==> src/rtl/vga_pixel_stream_if.sv <==
// Producer-to-pixel-buffer handshake: one {sof, rgb} pixel per accepted valid/ready beat.
interface vga_pixel_stream_if;
  logic        in_valid;
  logic        in_ready;
  logic [23:0] in_rgb;
  logic        in_sof;

  modport master (output in_valid, output in_rgb, output in_sof, input in_ready);
  modport slave  (input in_valid, input in_rgb, input in_sof, output in_ready);
endinterface

==> src/rtl/vga_pixel_stream.sv <==
// Pixel FIFO in front of the VGA output stage; aligns each frame to frame_start via the SOF tag
// and blanks the rest of a frame to black on underflow or misalignment.
module vga_pixel_stream #(
  parameter int DEPTH_LOG2 = 4
) (
  input  logic                  CLOCK_50,
  input  logic                  RESET_N,
  vga_pixel_stream_if.slave     pix_in,
  input  logic                  pix_en,
  input  logic                  active,
  input  logic                  frame_start,
  output logic [7:0]            VGA_R,
  output logic [7:0]            VGA_G,
  output logic [7:0]            VGA_B,
  output logic                  underflow,
  output logic                  misalign,
  output logic [DEPTH_LOG2:0]   level
);

  localparam int DEPTH = 1 << DEPTH_LOG2;

  typedef enum logic {SYNC = 1'b0, STREAM = 1'b1} state_t;

  logic [24:0]         r_mem [DEPTH];
  logic [DEPTH_LOG2:0] r_wr_ptr;
  logic [DEPTH_LOG2:0] r_rd_ptr;
  state_t              r_state;
  state_t              w_state_next;
  logic [23:0]         r_rgb;
  logic                r_underflow;
  logic                r_misalign;

  logic        w_full;
  logic        w_empty;
  logic [24:0] w_head;
  logic        w_head_sof;
  logic        w_push;
  logic        w_due;
  logic        w_fs;
  logic        w_pop;
  logic        w_show;
  logic        w_start;
  logic        w_set_uf;
  logic        w_set_mis;

  assign w_full     = (r_wr_ptr[DEPTH_LOG2] != r_rd_ptr[DEPTH_LOG2]) &&
                      (r_wr_ptr[DEPTH_LOG2-1:0] == r_rd_ptr[DEPTH_LOG2-1:0]);
  assign w_empty    = (r_wr_ptr == r_rd_ptr);
  assign w_head     = r_mem[r_rd_ptr[DEPTH_LOG2-1:0]];
  assign w_head_sof = w_head[24];
  assign w_push     = pix_in.in_valid & ~w_full;
  assign w_due      = pix_en & active;
  assign w_fs       = frame_start & w_due;

  // Storage has no reset: after reset the pointers alone define what is valid.
  always_ff @(posedge CLOCK_50) begin
    if (w_push) begin
      r_mem[r_wr_ptr[DEPTH_LOG2-1:0]] <= {pix_in.in_sof, pix_in.in_rgb};
    end
  end

  always_ff @(posedge CLOCK_50 or negedge RESET_N) begin
    if (!RESET_N) begin
      r_state <= SYNC;
    end else begin
      r_state <= w_state_next;
    end
  end

  always_comb begin
    w_state_next = r_state;
    case (r_state)
      SYNC:    if (!w_empty && w_head_sof && w_fs) w_state_next = STREAM;
      STREAM:  if (w_due && (w_empty || (w_head_sof != w_fs))) w_state_next = SYNC;
      default: w_state_next = SYNC;
    endcase
  end

  // In SYNC untagged pixels are flushed at full clock rate so the SOF pixel reaches the head fast.
  always_comb begin
    w_pop     = 1'b0;
    w_show    = 1'b0;
    w_start   = 1'b0;
    w_set_uf  = 1'b0;
    w_set_mis = 1'b0;
    case (r_state)
      SYNC: begin
        if (!w_empty) begin
          if (!w_head_sof) begin
            w_pop = 1'b1;
          end else if (w_fs) begin
            w_pop   = 1'b1;
            w_show  = 1'b1;
            w_start = 1'b1;
          end
        end
      end
      STREAM: begin
        if (w_due) begin
          if (w_empty) begin
            w_set_uf = 1'b1;
          end else if (w_head_sof != w_fs) begin
            w_set_mis = 1'b1;
          end else begin
            w_pop  = 1'b1;
            w_show = 1'b1;
          end
        end
      end
      default: ;
    endcase
  end

  always_ff @(posedge CLOCK_50 or negedge RESET_N) begin
    if (!RESET_N) begin
      r_wr_ptr    <= '0;
      r_rd_ptr    <= '0;
      r_rgb       <= '0;
      r_underflow <= 1'b0;
      r_misalign  <= 1'b0;
    end else begin
      if (w_push) r_wr_ptr <= r_wr_ptr + 1'b1;
      if (w_pop)  r_rd_ptr <= r_rd_ptr + 1'b1;
      // Colour only changes on a strobe, so each pixel is held for the full pixel period.
      if (pix_en) r_rgb <= w_show ? w_head[23:0] : 24'd0;
      r_underflow <= w_set_uf  | (r_underflow & ~w_start);
      r_misalign  <= w_set_mis | (r_misalign  & ~w_start);
    end
  end

  assign pix_in.in_ready = ~w_full;
  assign level           = r_wr_ptr - r_rd_ptr;
  assign VGA_R           = r_rgb[23:16];
  assign VGA_G           = r_rgb[15:8];
  assign VGA_B           = r_rgb[7:0];
  assign underflow       = r_underflow;
  assign misalign        = r_misalign;

endmodule

==> src/flat_wrapper.sv <==
// flat-port wrapper written by rule: the top's interface ports become plain ports
module vga_pixel_stream_flat 
#(
  parameter int DEPTH_LOG2 = 4
)
  (CLOCK_50, RESET_N, pix_en, active, frame_start, VGA_R, VGA_G, VGA_B, underflow, misalign, level, pix_in_in_valid, pix_in_in_rgb, pix_in_in_sof, pix_in_in_ready);
  vga_pixel_stream_if pix_in_i ();
  input  logic CLOCK_50;
  input  logic RESET_N;
  input  logic pix_en;
  input  logic active;
  input  logic frame_start;
  output logic [7:0] VGA_R;
  output logic [7:0] VGA_G;
  output logic [7:0] VGA_B;
  output logic underflow;
  output logic misalign;
  output logic [DEPTH_LOG2:0] level;
  input wire logic [$bits(pix_in_i.in_valid)-1:0] pix_in_in_valid;
  input wire logic [$bits(pix_in_i.in_rgb)-1:0] pix_in_in_rgb;
  input wire logic [$bits(pix_in_i.in_sof)-1:0] pix_in_in_sof;
  output wire logic [$bits(pix_in_i.in_ready)-1:0] pix_in_in_ready;
  assign pix_in_i.in_valid = pix_in_in_valid;
  assign pix_in_i.in_rgb = pix_in_in_rgb;
  assign pix_in_i.in_sof = pix_in_in_sof;
  assign pix_in_in_ready = pix_in_i.in_ready;
  vga_pixel_stream #(.DEPTH_LOG2(DEPTH_LOG2)) u_core (.CLOCK_50(CLOCK_50), .RESET_N(RESET_N), .pix_in(pix_in_i), .pix_en(pix_en), .active(active), .frame_start(frame_start), .VGA_R(VGA_R), .VGA_G(VGA_G), .VGA_B(VGA_B), .underflow(underflow), .misalign(misalign), .level(level));
endmodule
==> config.mk <==
export PLATFORM = ihp-sg13g2
export DESIGN_NAME = vga_pixel_stream_flat
export DESIGN_NICKNAME = d
export VERILOG_FILES = /design/src/rtl/vga_pixel_stream_if.sv /design/src/rtl/vga_pixel_stream.sv /design/src/flat_wrapper.sv
export SDC_FILE = /design/constraint.sdc
export NUM_CORES = 1
export LEC_CHECK = 0
export BUFFER_PORTS_ARGS = -buffer_cell sg13g2_buf_4
export CORE_MARGIN = 17
export CORE_UTILIZATION = 29
export CTS_BUF_LIST = sg13g2_buf_4 sg13g2_buf_8 sg13g2_buf_16
export CTS_CLUSTER_SIZE = 4
export DETAILED_ROUTE_END_ITERATION = 10
export RECOVER_POWER = 100
export SYNTH_ARGS = -nofsm -noshare
export SYNTH_HDL_FRONTEND = slang
export SYNTH_SLANG_ARGS = --single-unit
export TNS_END_PERCENT = 50
==> constraint.sdc <==
create_clock -name CLOCK_50 -period 1.4 [get_ports CLOCK_50]
set_input_delay 0.28 -clock CLOCK_50 [delete_from_list [all_inputs] [get_ports CLOCK_50]]
set_output_delay 0.28 -clock CLOCK_50 [all_outputs]
set_load 0.01 [all_outputs]
Yosys cells after proc, flatten, opt, wreduce, memory -nomap -nowiden

Memories as Yosys holds them, arrays and structs flattened.
Cells that the tools add are included.

Flip-flop bits (word level): 37
Memories kept: 1
Logic and storage cells: 54
Bits in writable memories: 400

Memories:

| memory       | words | width | rd ports | clocked after Yosys merged registers in | wr ports | line                   | text |
|---|---|---|---|---|---|---|---|
| u_core.r_mem | 16    | 25    | 1        | 0                                       | 1        | vga_pixel_stream.sv:24 | `logic [24:0] r_mem [DEPTH];` |

Reduce and logical (&&, ||, !) cells: 6
Multiplexer cells: 24
Bitwise operators: 10
Add/subtract/negate cells: 3
Equality and inequality tests: 4

Operator list:

| cell                  | number |
|---|---|
| $mux W24              | 1 |
| $mux W1               | 20 |
| $add A5 B1 Y5 const B | 2 |
| $pmux W1 S2           | 3 |
| $and A1 B1 Y1         | 5 |
| $eq A5 B5 Y1          | 1 |
| $sub A5 B5 Y5         | 1 |
| $eq A4 B4 Y1          | 1 |
| $logic_and A1 B1 Y1   | 4 |
| $not A1 Y1            | 3 |
| $ne A1 B1 Y1          | 2 |
| $or A1 B1 Y1          | 2 |
| $logic_not A1 Y1      | 1 |
| $logic_or A1 B1 Y1    | 1 |

Longest topological paths before layout

Gate-level depths: netlist of the first run.

Word-level depth: 9
Depth in mapped cells: 10
Gate-level depth less buffers: 6

Worst setup path after synthesis of the first run

No wires, ideal clock.

Kind: register to register
Start: reg u_core.r_rd_ptr[0]
End: mem u_core.r_mem[15][15]
Arrival time: 1350 ps
Setup slack: -68 ps
Path buffers: 4
Stages on the path, launching flop included: 11
Data required time: 1282 ps
Clock period less this slack: 1468 ps
Cell sequence: dfrbpq_1 > buf_16 > xor2_1 > nor4_2 > a21oi_2 > and3_1 > buf_8 > nand3_1 > buf_8 > buf_16 > mux2_1

Word-level cells in the longest chain between the ends: 6

RTL lines:

| item                          | line                    | text |
|---|---|---|
| start: declaration            | vga_pixel_stream.sv:26  | `logic [DEPTH_LOG2:0] r_rd_ptr;` |
| start signal: assignment      | vga_pixel_stream.sv:123 | `if (w_pop) r_rd_ptr <= r_rd_ptr + 1'b1;` |
| $eq A4 B4 Y1                  | vga_pixel_stream.sv:47  | `(r_wr_ptr[DEPTH_LOG2-1:0] == r_rd_ptr[DEPTH_LOG2-1:0]);` |
| $logic_and A1 B1 Y1           | vga_pixel_stream.sv:46  | `assign w_full = (r_wr_ptr[DEPTH_LOG2] != r_rd_ptr[DEPTH_LOG2]) &&` |
| $not A1 Y1                    | vga_pixel_stream.sv:51  | `assign w_push = pix_in.in_valid & ~w_full;` |
| $and A1 B1 Y1                 | vga_pixel_stream.sv:51  |  |
| $mux W1                       | vga_pixel_stream.sv:57  | `if (w_push) begin` |
| $mux W1 (implied by the code) | vga_pixel_stream.sv:58  | `r_mem[r_wr_ptr[DEPTH_LOG2-1:0]] <= {pix_in.in_sof, pix_in.in_rgb};` |
| end: declaration              | vga_pixel_stream.sv:24  |  |

No other way between the ends.

Worst setup path after layout of the first run

Start: reg u_core.r_rd_ptr[0]
End: out level[3]

Word-level cells in the longest chain between the ends: 1

RTL lines:

| item             | line                    | text |
|---|---|---|
| $sub A5 B5 Y5    | vga_pixel_stream.sv:132 | `assign level = r_wr_ptr - r_rd_ptr;` |
| end: declaration | flat_wrapper.sv:18      | `output logic [DEPTH_LOG2:0] level;` |

No other way between the ends.

==> impl_metrics.yaml, run 1 <==
status:
  outcome: "complete, but fails checks"
  failed_checks: "max-fanout violations, negative setup slack"
critical_path:
  cp.arrival_ps: 1440
  cp_top_family: "buffers and inverters"
  cp-end-kind: "output port"
  critical_path_depth: 10
  path_max_fanout: 2
  start_kind: "register"
  worstPathRequired_ps: 1120
  slowest_delay_ps: 190
  path_class: "register to output port"
  cp_num_buf_inv: 5
  reg2regPathDepth: 11
  crit_slowest_cell: "dfrbpq_2"
  path_cells: "buf_8, nand2b_2, buf_2, nor2_2, a221oi_1, buf_2, buf_1, nor2_2, xor2_1, buf_4"
final_layout:
  fin_util: 0.392
  nets: 2027
  final_cell_mix: "dfrbpq_1 (433), mux2_1 (400), tiehi (400)"
  syn2layout_area_growth_pct: 33.8
  drive_gt1_frac: 0.186
  stdcell_area_um2: 49900
  layout_commonest_cell: "dfrbpq_1"
placed_design:
  portBuffers: 62
  dpl.hpwl_um: 52200
  place_congestion: 0.452
  placed_cell_area_um2: 42500
global_routing:
  grt_overflow: 0
  grtUsageTotal: 0.0608
  grt_start_max_net_pins: 17
  antenna_found_initial: 0
  grt_pass1_wl_um: 107000
  first_global_vias: 13300
yosys:
  synthSimpleGateAreaFrac: 0.0193
  muxShareOfSynthArea: 0.322
  synthCells: 1248
  yosysWarnings: 1
  ys_ff_latch: 437
  synth_xor_area_frac: 0.00739
  ys_types: 33
  synth_top_area_frac: 0.574
  synth-compound-area-share: 0.0120
  synth_top_area_cell: "dfrbpq_1"
  yosysSeqAreaShare: 0.574
  synth_area_leaders: "dfrbpq_1 (57%), mux2_1 (19%), mux4_1 (13%)"
  netlist_area_um2: 37300
  synth_comb_area_leader: "multiplexers"
  avgSynthCellArea_um2: 29.9
cts:
  cts_tree: "built"
  cts-htree-levels: 4
  clockBufferDepth: 3
  cts_root_buf: "buf_16"
  cts_buffers: 127
  clock_latency_ps: 340
  clock_sinks: 437
  holdBufCountCts: 0
  path_clk_slew_ps: 20
detailed_routing:
  vias: 12000
  wl_metal4_um: 684
  drtPass1Iterations: 5
  drc_errors: 0
  metal2_length_um: 39200
  route.antenna.remaining_nets: 0
  post_drt_wl_per_cell_um: 36.3
  routed_via_density: 5.97
  wl_metal3_um: 32900
  wl_um: 72800
  drt_iter0_drc: 481
timing:
  rsz0062_at_grt: "yes"
  worst_slew_pin_slew_ps: 470
  setup_viol_count_final: 439
  final_max_slew_viol_count: 0
  period_share: 1.23
  setup_ws_ps: -315
  relSlewSlack: 0.813
  fin_crit_ps: 1720
  finalHoldViolCount: 0
  clock.fmax_mhz: 583
  drv_fanout: 1
  fin_worst_skew_ps: 18.4
power:
  ir_drop_v: 0.0302
  leakagePower_nw: 5340
  power_density_nw_per_um2: 1230
floorplan:
  rows: 94
  ioPinCount: 63
  initial_utilization: 0.293
  die_w_um: 393
  dieArea_um2: 154000
  die_y_um: 393
  num_tap_cells: 0
  core_um2: 127000
worst_hold_path:
  worst_hold_path_type: "primary input to register"
  whs_path_depth: 2
job:
  max-cap-violations: 0
==> worst register-to-register path: stages, from the launching register on <==
cell and delay, ps:
dfrbpq_2 190, buf_2 80, buf_8 80, xor2_1 150
nor4_2 70, a21oi_2 140, nand2b_2 110, buf_8 100
nor3_2 170, buf_2 150, buf_8 100, mux2_1 160
==> report_power, final <==
part,internal (W),total [W],switching [W]
logic,0.0103,0.0160,0.00569
clock network,0.0133,0.0183,0.00494
registers,0.0251,0.0272,0.00210
==> Yosys cell counts, drive strengths merged <==
cell type,instances
mux4,125
nand4,2
nor2b,24
nor3,6
buf,148
and3,2
tiehi,1
and2,2
dfrbpq,437
nor2,15
a221oi,1
nand2,9
o21ai,5
nor4,2
nand3,7
nand2b,4
a21o,25
a21oi,7
mux2,400
xnor2,12
xor2,7
nand3b,2
or2,1
inv,4
==> metal layers <==
metal,global-route usage,up-vias
Metal3,0.102,108
Metal5,0,-
Metal4,0.000353,2
Metal2,0.145,5646
Metal1,-,6207
==> timing repair <==
item | in CTS | in global routing
pin swaps | 25 | 19
gates resized for setup | 65 | 61
setup buffers | 27 | 29
endpoints found under the setup margin | 434 | 441
==> state kept, by name (all words and copies together), names as in the netlist <==
register,count
u_core.r_wr_ptr,5
u_core.underflow,1
u_core.r_mem,400
u_core.r_rd_ptr,5
u_core.r_rgb,24
u_core.misalign,1
u_core.r_state,1
==> cells by family after synthesis <==
group / count (synthesis)
muxes: 525
DFF: 437
buffers and inverters: 152
and+or+nand+nor: 76
AOI/OAI and AO/OA: 38
xor gates and xnor gates: 19
other: 1
==> final timing paths <==
check / start / slack, ps / to
min reg2reg: u_core.r_wr_ptr[4]$_DFFE_PN0P_ / 300 / u_core.r_wr_ptr[4]$_DFFE_PN0P_
min in group asynchronous: RESET_N / 460 / u_core.r_rgb[7]$_DFFE_PN0P_
max: u_core.r_rd_ptr[0]$_DFFE_PN0P_ / -320 / level[3]
min: pix_in_in_rgb[6] / 150 / u_core.r_mem[3][6]$_DFFE_PP_
max in group asynchronous: RESET_N / 460 / u_core.r_rgb[22]$_DFFE_PN0P_
max reg2reg: u_core.r_rd_ptr[0]$_DFFE_PN0P_ / -250 / u_core.r_mem[12][15]$_DFFE_PP_
==> through the flow <==
step	total power, W	setup slack, ps	TNS [ps]	std cells	hold WS (ps)
global route	0.0636	-460	-104570	2004	68.3
global placement	0.0420	-174	-29420	1819	280
detailed placement	0.0424	-221	-49370	1819	285
CTS	0.0613	-315	-72740	1980	96.4
finish	0.0615	-315	-72860	2005	150
floorplan	0.0379	-8.82	-518	1647	268
==> layout make-up <==
cell class / count / area, um^2
antenna: 1 / 5.44
clock buffer: 129 / 5850
clock inverter: 8 / 45.4
fill: 7271 / 77300
inverter: 4 / 23.6
multi-input combinational: 658 / 13500
sequential: 437 / 21400
tie: 400 / 2900
timing repair buffer: 368 / 6110
(Power assumes the default switching activity.)
==> run 2, diff against run 1 <==
--- a/config.mk
+++ b/config.mk
@@ -6,12 +6,16 @@
 export NUM_CORES = 1
 export LEC_CHECK = 0
 export BUFFER_PORTS_ARGS = -buffer_cell sg13g2_buf_4
+export CELL_PAD_IN_SITES_DETAIL_PLACEMENT = 1
+export CELL_PAD_IN_SITES_GLOBAL_PLACEMENT = 2
 export CORE_MARGIN = 17
 export CORE_UTILIZATION = 29
 export CTS_BUF_LIST = sg13g2_buf_4 sg13g2_buf_8 sg13g2_buf_16
 export CTS_CLUSTER_SIZE = 4
 export DETAILED_ROUTE_END_ITERATION = 10
+export PLACE_DENSITY_LB_ADDON = 0.1
 export RECOVER_POWER = 100
+export SETUP_SLACK_MARGIN = 0.1
 export SYNTH_ARGS = -nofsm -noshare
 export SYNTH_HDL_FRONTEND = slang
 export SYNTH_SLANG_ARGS = --single-unit
==> constraint.sdc (replaced) <==
create_clock -name CLOCK_50 -period 2 [get_ports CLOCK_50]
set_input_delay 0.4 -clock CLOCK_50 [delete_from_list [all_inputs] [get_ports CLOCK_50]]
set_output_delay 0.4 -clock CLOCK_50 [all_outputs]
set_load 0.01 [all_outputs]
==> impl_metrics.yaml, run 2 (synthesis gave the netlist of run 1 again) <==
final_layout:
  syn2layout_area_growth_pct: 24.0
  layout_commonest_cell: "dfrbpq_1"
  largest_reg_flops: 400
  nets: 1923
  drive_gt1_frac: 0.125
  fin_util: 0.364
  fin_cells: 1894
  final_cell_mix: "dfrbpq_1 (435), mux2_1 (400), tiehi (400)"
  n_antenna_cell: 0
global_routing:
  grtUsageTotal: 0.0670
  first_global_vias: 13200
  busiest_layer: "Metal2"
  antenna_found_initial: 0
  grt_overflow: 0
  grt_use_metal2: 0.149
  grt_pass1_wl_um: 113000
  grtUsagemetal4: 0
  grt_start_max_net_pins: 17
  grt.metal3_usage: 0.121
critical_path:
  critPathLaunch: "u_core.r_wr_ptr[0]$_DFFE_PN0P_"
  start_kind: "register"
  worstPathRequired_ps: 1600
  cp-end-kind: "output port"
  reg2regPathDepth: 8
  path_max_fanout: 7
  r2r_end: "u_core.r_mem[8][14]$_DFFE_PP_"
  path_class: "register to output port"
  cp.arrival_ps: 1430
  r2r_slack_ps: 180
  r2r-start: "u_core.r_rd_ptr[3]$_DFFE_PN0P_"
detailed_routing:
  vias: 11300
  drtPass1Iterations: 4
  drc_errors: 0
  post_drt_wl_per_cell_um: 41.2
  wl_um: 77900
  route.antenna.remaining_nets: 0
  drt_iter0_drc: 305
  routed_via_density: 5.94
cts:
  path_clk_slew_ps: 20
  cts_buffers: 127
  cts_tree: "built"
  clock_latency_ps: 350
  clockBufferDepth: 3
  cts_root_buf: "buf_16"
  holdBufCountCts: 0
  cts-htree-levels: 4
  clock_sinks: 437
job:
  max-cap-violations: 0
floorplan:
  core_um2: 127000
  rows: 94
  die_y_um: 393
  num_tap_cells: 0
  die_w_um: 393
  dieArea_um2: 154000
  ioPinCount: 63
  initial_utilization: 0.293
timing:
  holdWs_ps: 252
  drv_fanout: 1
  clock.fmax_mhz: 548
  final_max_slew_viol_count: 0
  fin_crit_ps: 1830
  fin_worst_skew_ps: 9.09
  period_share: 0.913
  setup_viol_count_final: 0
  finalHoldViolCount: 0
  relSlewSlack: 0.759
  worst_slew_pin_slew_ps: 604
  setup_ws_ps: 174
  rsz0062_at_grt: "yes"
  setup_tns_ps: 0
placed_design:
  pre_cts_ws_ps: 15.9
  dpl.hpwl_um: 56400
  dp_cells: 1752
  portBuffers: 62
  place_congestion: 0.452
worst_hold_path:
  hold_end: "u_core.r_mem[0][10]$_DFFE_PP_"
  hold_path_startpoint: "pix_in_in_rgb[10]"
  worst_hold_path_type: "primary input to register"
  whs_path_depth: 2
status:
  outcome: "complete, but fails checks"
  failed_checks: "max-fanout violations"
power:
  leakagePower_nw: 5310
  ir_drop_v: 0.0175
  power_density_nw_per_um2: 901
-- run 2: layer usage --
metal   wire [um]  vias up
Metal1          -     5982
Metal2      39200     5261
Metal3      38600       16
Metal4         98        0
Metal5          0        -
-- run 2: final cells by class --
| type | count | area [um^2] |
|---|---|---|
| Tie cell | 400 | 2900 |
| Clock inverter | 2 | 12.7 |
| Fill cell | 8081 | 81000 |
| Clock buffer | 129 | 5850 |
| Timing Repair Buffer | 264 | 2590 |
| Multi-Input combinational cell | 658 | 13500 |
| Sequential cell | 437 | 21400 |
| Inverter | 4 | 23.6 |
-- run 2: critical path, cell delays in order, from the launching register on --
cell and delay (ps):
dfrbpq_2 190, buf_8 80, nand2b_2 100, nand2_2 60
a221oi_1 210, buf_1 120, buf_1 60, nor2_1 40
xor2_1 110, buf_4 120
-- run 2: how the worst max path moves through the flow --
| stage | to | slack [ps] | depth (start not counted) |
|---|---|---|---|
| after floorplan | u_core.r_mem[15][15]$_DFFE_PP_ | 530 | 10 |
| after global placement | u_core.r_rgb[13]$_DFFE_PN0P_ | -20 | 7 |
| after detailed placement | u_core.r_rgb[9]$_DFFE_PN0P_ | 20 | 7 |
| after CTS | level[4] | 30 | 8 |
| after global routing | level[4] | 20 | 8 |
| final | level[3] | 170 | 9 |
-- run 2: per-stage QoR --
stage | power, W | cell area [um^2]
4_1_cts | 0.0422 | 46300
6_report | 0.0417 | 46300
3_3_place_gp | 0.0291 | 40400
5_1_grt | 0.0435 | 46300
3_5_place_dp | 0.0292 | 40400
2_1_floorplan | 0.0265 | 40200
-- run 2: power by group --
part           internal (W)  switching [W]
clock               0.00932        0.00355
combinational       0.00614        0.00370
sequential           0.0176        0.00140
total                0.0330        0.00866
-- run 2: timing repair --
| action | 4_1_cts | 5_1_grt |
|---|---|---|
| hold endpoints to repair | 0 | 0 |
| pin swaps | 1 | 6 |
| setup endpoints to repair | 6 | 105 |
| gates resized for setup | 9 | 11 |
| setup buffers | 1 | 10 |
==> run 3, diff against run 2 <==
--- a/config.mk
+++ b/config.mk
@@ -5,6 +5,7 @@
 export SDC_FILE = /design/constraint.sdc
 export NUM_CORES = 1
 export LEC_CHECK = 0
+export ABC_AREA = 1
 export BUFFER_PORTS_ARGS = -buffer_cell sg13g2_buf_4
 export CELL_PAD_IN_SITES_DETAIL_PLACEMENT = 1
 export CELL_PAD_IN_SITES_GLOBAL_PLACEMENT = 2
@@ -15,7 +16,6 @@
 export DETAILED_ROUTE_END_ITERATION = 10
 export PLACE_DENSITY_LB_ADDON = 0.1
 export RECOVER_POWER = 100
-export SETUP_SLACK_MARGIN = 0.1
 export SYNTH_ARGS = -nofsm -noshare
 export SYNTH_HDL_FRONTEND = slang
 export SYNTH_SLANG_ARGS = --single-unit
==> constraint.sdc (replaced) <==
create_clock -name CLOCK_50 -period 2 [get_ports CLOCK_50]
set_input_delay 0.1 -clock CLOCK_50 [delete_from_list [all_inputs] [get_ports CLOCK_50]]
set_output_delay 0.1 -clock CLOCK_50 [all_outputs]
set_load 0.01 [all_outputs]
==> impl_metrics.yaml, run 3 <==
placed_design:
  place_congestion: 0.473
  dpl.hpwl_um: 75000
  portBuffers: 62
timing:
  fin_crit_ps: 1840
  worst_slew_pin_slew_ps: 398
  rsz0062_at_grt: "yes"
  finalHoldViolCount: 0
  drv_fanout: 1
  clock.fmax_mhz: 543
  final_max_slew_viol_count: 0
  period_share: 0.921
  fin_worst_skew_ps: 7.52
  relSlewSlack: 0.841
  setup_viol_count_final: 0
yosys:
  ys_ff_latch: 437
  synthTopCellsByCount: "nand2_1 (570), o21ai_1 (451), dfrbpq_1 (437)"
  yosysWarnings: 1
  ys_types: 27
  avgSynthCellArea_um2: 16.9
  synth_ff_type: "dfrbpq_1"
  synth_most_common_cell: "nand2_1"
  synth_top_area_cell: "dfrbpq_1"
  synth_top_area_frac: 0.558
  synth_area_leaders: "dfrbpq_1 (56%), nand2_1 (11%), o21ai_1 (11%)"
  netlist_area_um2: 38400
  synthCells: 2275
  yosysSeqAreaShare: 0.558
floorplan:
  dieArea_um2: 158000
  ioPinCount: 63
  initial_utilization: 0.294
  rows: 95
  num_tap_cells: 0
  core_um2: 130000
  die_w_um: 398
  die_y_um: 398
critical_path:
  path_cells: "xor2_1, nor2_1, nand3_1, nand2b_2, nand2_2, nor3_2, buf_1, nand2_1, buf_2, buf_1, o21ai_1"
  cp_common_cell: "buf_1"
  slowest_delay_ps: 240
  path_class: "register to register"
  cp_num_buf_inv: 3
  cp_top_family: "simple AND/OR/NAND/NOR gates"
  worstPathRequired_ps: 2210
  cp.arrival_ps: 2050
  crit_slowest_cell: "dfrbpq_1"
  cp-end-kind: "register"
  path_max_fanout: 8
  start_kind: "register"
cts:
  cts-htree-levels: 4
  cts_root_buf: "buf_16"
  clockBufferDepth: 3
  clock_sinks: 437
  path_clk_slew_ps: 20
  cts_tree: "built"
  clock_latency_ps: 350
  cts_buffers: 127
detailed_routing:
  post_drt_wl_per_cell_um: 32.4
  drt_iter0_drc: 629
  vias: 17200
  drtPass1Iterations: 4
  route.antenna.remaining_nets: 0
  routed_via_density: 5.68
  wl_um: 98000
  drc_errors: 0
power:
  ir_drop_v: 0.0145
  swShare: 0.264
  power_w: 0.0408
  p_comb_frac: 0.233
  p_seq_frac: 0.451
  clkPwrFrac: 0.316
  power.internal_w: 0.0301
  power.switching_w: 0.0108
  power_density_nw_per_um2: 849
  leakagePower_nw: 5220
global_routing:
  grt_start_max_net_pins: 17
  antenna_found_initial: 0
  first_global_vias: 18700
  grtUsageTotal: 0.0803
  grt_overflow: 0
  grt_pass1_wl_um: 144000
status:
  failed_checks: "max-fanout violations"
  outcome: "complete, but fails checks"
final_layout:
  layout_commonest_cell: "nand2_1"
  fin_util: 0.368
  syn2layout_area_growth_pct: 25.2
  final_cell_mix: "nand2_1 (569), o21ai_1 (451), dfrbpq_1 (436)"
  multi_input_area_um2: 13600
  drive_gt1_frac: 0.0957
  n_fill_cell: 9086
  regArea_um2: 21400
  n_antenna_cell: 0
  largest_reg_flops: 400
  nets: 3050
job:
  max-cap-violations: 0
worst_hold_path:
  worst_hold_path_type: "primary input to register"
-- run 3: cell count changes in the layout (fill, tap and decap cells not counted), sizes merged, moves of 24 or more --
cell / before / now
nand3: 7 / 200
mux4: 125 / 0
nand2: 9 / 595
mux2: 400 / 0
nand2b: 4 / 155
a21oi: 7 / 64
inv: 6 / 48
nor2: 15 / 40
a22oi: 0 / 27
o21ai: 5 / 451
a21o: 25 / 1
buf: 373 / 524
-- run 3: area by class of cell --
class                      count  share of cell area
multi-input combinational   1584               0.283
sequential                   437               0.445
clock inverter                 2            0.000264
timing repair buffer         423              0.0841
clock buffer                 129               0.122
tie                          400              0.0604
inverter                      46             0.00540
-- run 3: logic make-up after synthesis --
family / Yosys count / synth area share
AOI/OAI and AO/OA: 563 / 0.137
xor gates and xnor gates: 15 / 0.00567
buffers and inverters: 253 / 0.0883
DFF: 437 / 0.558
other: 1 / 0.000189
and+or+nand+nor: 1006 / 0.211
-- run 3: metal layers --
| metal | GRT usage | up-vias | wire length, um |
|---|---|---|---|
| Metal1 | - | 9052 | - |
| Metal2 | 0.185 | 8012 | 51000 |
| Metal3 | 0.140 | 106 | 46400 |
| Metal4 | 0.000238 | 4 | 557 |
| Metal5 | 0 | - | 48 |
-- run 3: repair_timing --
item                                   in CTS  in global routing
gates cloned                                0                  0
hold buffers                               19                  0
gates resized for setup                     4                 13
setup buffers                               0                  6
setup endpoints to repair                   1                 41
endpoints found under the hold margin      42                  0
pin swaps                                   1                  2
-- run 3: power by group through the flow --
stage,Clock (W),Combinational (W),Sequential (W)
6_report,0.0129,0.00952,0.0184
5_1_grt,0.0135,0.0108,0.0187
4_1_cts,0.0131,0.00974,0.0185
3_5_place_dp,0,0.00966,0.0185
3_3_place_gp,0,0.00950,0.0185
2_1_floorplan,0,0.00653,0.0180
-- run 3: through the flow --
| stage | instances | worst slack (ps) | hold slack [ps] | instance area, um^2 | setup TNS (ps) |
|---|---|---|---|---|---|
| 2_1_floorplan | 2674 | 552 | 197 | 41300 | 0 |
| 3_3_place_gp | 2865 | -47.9 | 275 | 41900 | -47.9 |
| 3_5_place_dp | 2865 | -79.9 | 279 | 41900 | -79.9 |
| 4_1_cts | 3015 | 5.73 | 2.86 | 48100 | 0 |
| 5_1_grt | 3021 | -15.9 | 10.9 | 48100 | -49.2 |
| 6_report | 3021 | 159 | 49.2 | 48100 | 0 |
-- run 3: worst paths after layout --
path	startpoint	to	slack [ps]	depth (start not counted)
worst max register to register	u_core.r_rd_ptr[2]$_DFFE_PN0P_	u_core.r_mem[14][11]$_DFFE_PP_	160	11
max in group asynchronous	RESET_N	u_core.r_rgb[10]$_DFFE_PN0P_	890	4
worst min-delay path	pix_in_in_rgb[3]	u_core.r_mem[3][3]$_DFFE_PP_	50	3
min in group asynchronous	RESET_N	u_core.r_wr_ptr[4]$_DFFE_PN0P_	410	2
worst min register to register	u_core.r_mem[15][3]$_DFFE_PP_	u_core.r_mem[15][3]$_DFFE_PP_	280	2
worst max-delay path	u_core.r_rd_ptr[2]$_DFFE_PN0P_	u_core.r_mem[14][11]$_DFFE_PP_	160	11
-- run 3: worst reg2reg max path, stage delays in order, from the launching register on --
cell and delay, ps:
dfrbpq_1 240, xor2_1 210, nor2_1 70, nand3_1 60, nand2b_2 110, nand2_2 140
nor3_2 220, buf_1 120, nand2_1 70, buf_2 150, buf_1 180, o21ai_1 120
